File: config.mk
export PLATFORM = ihp-sg13g2
export DESIGN_NAME = prog_loader
export DESIGN_NICKNAME = d
export VERILOG_FILES = /design/src/rtl/prog_loader_pkg.sv /design/src/rtl/prog_addr_counter.sv /design/src/rtl/prog_loader.sv
export SDC_FILE = /design/constraint.sdc
export NUM_CORES = 1
export LEC_CHECK = 0
export ABC_AREA = 1
export BUFFER_PORTS_ARGS = -buffer_cell sg13g2_buf_4
export CAP_MARGIN = 0
export CORE_AREA = 18 18 94 97
export CTS_BUF_LIST = sg13g2_buf_8
export DETAILED_ROUTE_END_ITERATION = 7
export DIE_AREA = 0 0 112 115
export MAX_ROUTING_LAYER = Metal4
export PLACE_DENSITY = 0.54
export SLEW_MARGIN = 20
export SYNTH_ARGS = -nofsm -noshare
export SYNTH_HDL_FRONTEND = slang
export SYNTH_SLANG_ARGS = --single-unit
File: constraint.sdc
create_clock -name clock -period 0.9 [get_ports clock]
set_input_delay 0.135 -clock clock [delete_from_list [all_inputs] [get_ports clock]]
set_output_delay 0.135 -clock clock [all_outputs]
set_load 0.02 [all_outputs]
File: src/rtl/prog_loader_pkg.sv
// Shared definitions for the program loader: FSM states and word packing constants.
package prog_loader_pkg;

  typedef enum logic [2:0] {
    IDLE,
    LOW,
    HIGH,
    WRITE,
    DONE
  } state_e;

  localparam int BYTES_PER_WORD = 2;

  function automatic logic is_loading(input state_e s);
    return (s == LOW) || (s == HIGH) || (s == WRITE);
  endfunction

endpackage

File: src/rtl/prog_addr_counter.sv
// Program memory write-address counter with clear, increment and terminal-count flag.
module prog_addr_counter #(
  parameter int Psize = 4
) (
  input  logic             clock,
  input  logic             reset,
  input  logic             clr_i,
  input  logic             inc_i,
  output logic [Psize-1:0] count_o,
  output logic             tc_o
);

  logic [Psize-1:0] count_q, count_d;

  always_comb begin
    count_d = count_q;
    if (clr_i) begin
      count_d = '0;
    end else if (inc_i) begin
      count_d = count_q + 1'b1;
    end
  end

  // NOTE: state registers take non-blocking assignments so every flop samples pre-edge values.
  always_ff @(posedge clock) begin
    if (reset) begin
      count_q <= '0;
    end else begin
      count_q <= count_d;
    end
  end

  assign count_o = count_q;
  assign tc_o    = &count_q;

endmodule

File: src/rtl/prog_loader.sv
// Loads 2^Psize control words into program memory from a host byte stream, low byte first.
module prog_loader
  import prog_loader_pkg::*;
#(
  parameter int Psize = 4,
  parameter int Csize = 12
) (
  input  logic             clock,
  input  logic             reset,
  input  logic             start,
  input  logic [7:0]       inData,
  input  logic             inValid,
  output logic             inReady,
  output logic             we,
  output logic [Psize-1:0] waddr,
  output logic [Csize-1:0] wdata,
  output logic             busy,
  output logic             done
);

  // Bits of the final byte that survive into the control word.
  localparam int HiBits = Csize - 8 * (BYTES_PER_WORD - 1);

  state_e              state_q, state_d;
  logic [7:0]          lo_q, lo_d;
  logic [HiBits-1:0]   hi_q, hi_d;
  logic                cnt_clr, cnt_inc, cnt_tc;
  logic [Psize-1:0]    cnt;
  logic                xfer;

  prog_addr_counter #(.Psize(Psize)) u_addr_counter (
    .clock   (clock),
    .reset   (reset),
    .clr_i   (cnt_clr),
    .inc_i   (cnt_inc),
    .count_o (cnt),
    .tc_o    (cnt_tc)
  );

  assign xfer = inValid && inReady;

  // NOTE: every output of this block is defaulted first so no path leaves a signal unassigned (no latches).
  always_comb begin
    state_d = state_q;
    lo_d    = lo_q;
    hi_d    = hi_q;
    cnt_clr = 1'b0;
    cnt_inc = 1'b0;
    inReady = 1'b0;
    we      = 1'b0;
    unique case (state_q)
      IDLE, DONE: begin
        if (start) begin
          state_d = LOW;
          cnt_clr = 1'b1;
        end
      end
      LOW: begin
        inReady = 1'b1;
        if (xfer) begin
          lo_d    = inData;
          state_d = HIGH;
        end
      end
      HIGH: begin
        inReady = 1'b1;
        if (xfer) begin
          hi_d    = inData[HiBits-1:0];
          state_d = WRITE;
        end
      end
      WRITE: begin
        we = 1'b1;
        if (cnt_tc) begin
          state_d = DONE;
        end else begin
          cnt_inc = 1'b1;
          state_d = LOW;
        end
      end
      default: state_d = IDLE;
    endcase
  end

  // NOTE: the byte holding registers are reset too, so wdata reads 0 straight after reset.
  always_ff @(posedge clock) begin
    if (reset) begin
      state_q <= IDLE;
      lo_q    <= '0;
      hi_q    <= '0;
    end else begin
      state_q <= state_d;
      lo_q    <= lo_d;
      hi_q    <= hi_d;
    end
  end

  // Address and data come straight from registers, so they are stable through the write pulse.
  assign waddr = cnt;
  assign wdata = {hi_q, lo_q};
  assign busy  = is_loading(state_q);
  assign done  = (state_q == DONE);

endmodule

* Word-level counts from Yosys, hierarchy flattened
Index checks and enable logic that the tools add are counted.
** Cells by class
- Mux-type cells :: 11
- Add/sub/neg operators :: 1
- Divide/modulo/power cells :: 0
- Shift-type cells :: 0
- Bitwise logic cells :: 0
- $mul :: 0
- Reductions and logical operators :: 11
- Magnitude comparators :: 0
- Eq/ne operators :: 7
** Operators with widths (count)
- $mux 3 :: 4
- $pmux 3 s4 :: 1
- $eq 3x2->1 const B :: 2
- $mux 1 :: 6
- $ne 2x2->1 const B :: 3
- $reduce_or 2->1 :: 3
- $add 4x1->4 const B :: 1
- $reduce_and 2->1 :: 2
- $reduce_and 4->1 :: 1
- $eq 3x1->1 const B :: 1
- $eq 3x3->1 const B :: 1
- $logic_not 3->1 :: 1
- $reduce_and 3->1 :: 1
- $logic_or 1x1->1 :: 2
- $logic_and 1x1->1 :: 1
** Storage, ports and cells
- Memory bits (writable) :: 0
- Latch bits :: 0
- Memories kept :: 0
- Input bits :: 12
- Memory bits (read-only) :: 0
- Logic and storage cells :: 34
- Output and inout port bits :: 20
- Register bits after elaboration :: 19

* Depth between registers and ports, before layout
- Depth in word-level cells :: 6
- Mapped depth :: 7
- Mapped depth without buffers :: 7

* Hierarchy
A second synthesis with hierarchy kept.
** Second synthesis, totals
- Cell total of the unflattened synthesis :: 118
- Area total of the unflattened synthesis :: 1718.2 µm²
** Modules (own cells, without submodules)
- prog_loader :: cells each 91, instances 1, area each 1344.5 µm², sequential area each 734.8 µm²
- prog_addr_counter :: cells each 27, instances 1, area each 373.8 µm², sequential area each 196.0 µm²

* Worst setup path before layout
OpenSTA, ideal clock, no wires.
- Kind :: register to register
- Start point :: reg state_q[1]
- End point :: reg u_addr_counter.count_q[0], in the netlist u_addr_counter.count_o[0]
- Setup slack :: 42 ps
- Arrival time :: 729 ps
- Cell stages (with the launch flop) :: 7
- Path buffers :: 0
- Period minus slack after synthesis :: 858 ps
- Library setup time :: 129 ps
- Data required time :: 771 ps
- Cells stage by stage :: dfrbpq_1 > inv_4 > nor3_2 > nand2_2 > inv_1 > nor2_1 > nor3_1
** Between the ends
- Word-level cells in the longest chain between the ends :: 4
- Elaborated cells between the ends (all ways) :: 7
- Those cells by class :: eq/ne: 2; mux: 2; reduce/logical: 3
** RTL lines
- from (decl) :: line prog_loader.sv:24 : state_e state_q, state_d;
- from (signal assigned) :: line prog_loader.sv:92 : state_q <= state_d;
- $eq 3x3->1 or $logic_not 3->1 (tied branches) :: line prog_loader.sv:51 : unique case (state_q)
- $reduce_or 2->1 :: line prog_loader.sv:51
- $mux 1 :: line prog_loader.sv:51
- $reduce_or 2->1 (no source line)
- to (signal assigned) :: line prog_addr_counter.sv:29 : count_q <= count_d;
- to (decl) :: line prog_addr_counter.sv:13 : logic [Psize-1:0] count_q, count_d;
Several ways; a longest one is shown, not always the timed one.
A chain may end at the register's enable or synchronous reset.

* Worst setup path after layout
- Start point :: reg state_q[2]
- End point :: out inReady
** Between the ends
- Word-level cells in the longest chain between the ends :: 3
- Elaborated cells between the ends (all ways) :: 4
- Those cells by class :: eq/ne: 2; mux: 1; reduce/logical: 1
** RTL lines
- $eq 3x1->1 or $eq 3x2->1 (tied branches) :: line prog_loader.sv:51
- $reduce_or 2->1 (no source line) (*)
- $mux 1 (*) :: line prog_loader.sv:51
- to (decl) :: line prog_loader.sv:13 : output logic inReady,
Every way passes the cells marked *; elsewhere a longest branch is shown, timed or not.

==> impl_metrics.toml <==
[status]
status = "finished clean"

[clocking]
cts_num_sinks = 19
cts_tree = "done"
clockBufferDepth = 2
cts_root_buf = "buf_8"
clkLatencyLatePin_ns = 0.14
clk_pin_slew_worst_paths_ns = 0.03
numCtsBuffers = 5
htreeDepth = 2
holdBufCountCts = 0

[detailed_routing]
dr.pass1.iters = 4
ant_nets = 0
drc = 0
drt_iter0_drc = 20
viasPerCell = 4.88
drt-metal2-wl_um = 1790
wire_per_inst_um = 19.9
totalWireLength_um = 3470
wl_metal4_um = 6
num_vias = 849
wl_metal3_um = 1680
highest_layer = "Metal4"

[global_routing]
antenna_found_initial = 0
grt_pass1_wl_um = 5520
grt_use_total_pct = 5.74
grt-ovfl-total = 0
grt_pass1_vias = 907
grt_max_degree = 9

[layout]
drive_gt1_share_pct = 33.3
multiInputGateArea_um2 = 608
fin_nets = 187
final_common_cell = "buf_4"
num-fill-cells = 378
synthToLayoutAreaGrowth_pct = 50.7
final_cell_mix = "buf_4, tiehi, a21oi_1, inv_1, dfrbpq_1"
seqCellArea_um2 = 936
final_cell_area_mm2 = 0.00250
fin_cells = 174
antennaDiodeCount = 0

[timing]
period_needed_ns = 0.847
clock_skew_ns = 0.000907
whs_ns = 0.129
slew_viol_final = 0
fmax_mhz = 1180
grt_setup_unrepaired = "true"
finalSetupViolCount = 0
fin_crit_sh_pct = 94.1
drv_fanout = 0
maxSlewHeadroom_pct = 89.5
hold_viol_final = 0
worst_slew_pin_slew_ns = 0.264

[worst_setup_path]
path_class = "reg2out"
path_delay_family = "buffers and inverters"
max_stage_delay_ns = 0.20
cp_num_buf_inv = 3
crit_required_ns = 0.76
path_max_fanout = 4
crit_chain = "inv_4, nand3_1, buf_2, nand2_2, buf_8"
arrival_ns = 0.71
cp_slowest_cell = "dfrbpq_2"
crit_path_end_kind = "output pin"
critPathLaunchType = "flop"

[synthesis]
synth.yosys.warnings = 1
synthCells = 107
synth.distinct_cells = 20
synth_seq_area_share_pct = 56.0
netlist_area_mm2 = 0.00166
yosys_register_bits = 19
syn_area_per_cell_um2 = 15.5

[power]
ir_worst_vdd_uv = 6430
p_leak_nw = 210
cellPowerDensity_mw_per_mm2 = 988

[floorplan]
start_util_pct = 29.2
fp.dieH_um = 115
io_pins = 32
core-area_mm2 = 0.00570
num_rows = 20
tapCellCount = 0
die_w_um = 112
fp.dieArea_mm2 = 0.0129

[placement]
dpl.cell_count = 164
gp_congestion = 0.618
dpl_cell_area_mm2 = 0.00230
hpwl_um = 2840
portBuffers = 31

[run]
maxCapViolCount = 0

[worst_hold_path]
hp-class = "in2reg"
-- registers in the layout, summed over array words and instances, names as in the netlist --
signal	cells
lo_q	8
u_addr_counter.count_o	4
state_q	3
hi_q	4
-- worst register-to-register path, stage by stage, from the launching register on --
cell and delay (ns):
dfrbpq_2 0.20, inv_4 0.03, nand3_1 0.11, buf_2 0.11
buf_1 0.07, nand3_1 0.05, nand2_1 0.07, nand2_2 0.04
a21oi_2 0.05
-- where the power goes --
part	switching (mW)	internal, mW
Clock	0.230	0.412
Combinational	0.272	0.248
Sequential	0.0389	1.27
-- path summary, 6_finish.rpt --
path                                         startpoint                      end  slack [ns]  cells after the start
worst min register to register     lo_q[7]$_SDFFE_PP0P_     lo_q[7]$_SDFFE_PP0P_        0.29                      2
worst max register to register  state_q[2]$_SDFFE_PP0P_  state_q[0]$_SDFFE_PP0P_        0.05                      8
worst max-delay path            state_q[2]$_SDFFE_PP0P_                  inReady        0.05                      5
worst min-delay path                              reset  state_q[0]$_SDFFE_PP0P_        0.13                      2
-- repair_timing --
action,CTS,global route
setup buffers,1,3
pin swaps,2,5
gates cloned,0,0
gates resized for setup,3,12
setup endpoints to repair,2,17
hold endpoints to repair,0,0
-- cell usage after synthesis (all sizes together) --
cell type,count,area share (%)
dfrbpq,19,56
a21oi,19,10
nand3,4,2.2
nor3,3,2.1
o21ai,13,7.1
nand4,1,0.66
nand2,13,6.1
buf,2,1.3
nand2b,3,2.0
inv,20,7.1
xor2,1,0.87
tiehi,1,0.44
nor2,5,2.2
nor2b,3,1.6
-- cells by family after synthesis --
logic type / synth area share [%]
compound gates: 17.5
flops: 56.0
simple gates: 16.8
other cells: 0.437
xor+xnor: 0.873
buf+inv: 8.41
-- stage by stage --
step | setup slack (ns) | utilization, % | TNS (ns) | power, mW
6_report | 0.0528 | 43.9 | 0 | 2.47
5_1_grt | -0.0160 | 43.9 | -0.0367 | 2.60
4_1_cts | 0.00633 | 42.7 | 0 | 2.45
3_5_place_dp | 0.0183 | 40.3 | 0 | 1.78
3_3_place_gp | 0.0486 | 40.3 | 0 | 1.77
2_1_floorplan | 0.0420 | - | 0 | 1.56
-- routing by layer --
| layer | GRT usage, % | up-vias |
|---|---|---|
| Metal5 | - | - |
| Metal4 | 0 | 0 |
| Metal3 | 7.08 | 2 |
| Metal2 | 9.63 | 366 |
| Metal1 | - | 481 |
-- cell type report --
cell class	count	area share, %
Tie cell	19	5.51
Clock buffer	5	4.71
Multi-Input combinational cell	65	24.3
Inverter	20	5.14
Timing Repair Buffer	45	22.8
Sequential cell	19	37.4
Clock inverter	1	0.217
No activity file was read; power rests on OpenSTA's default activity.
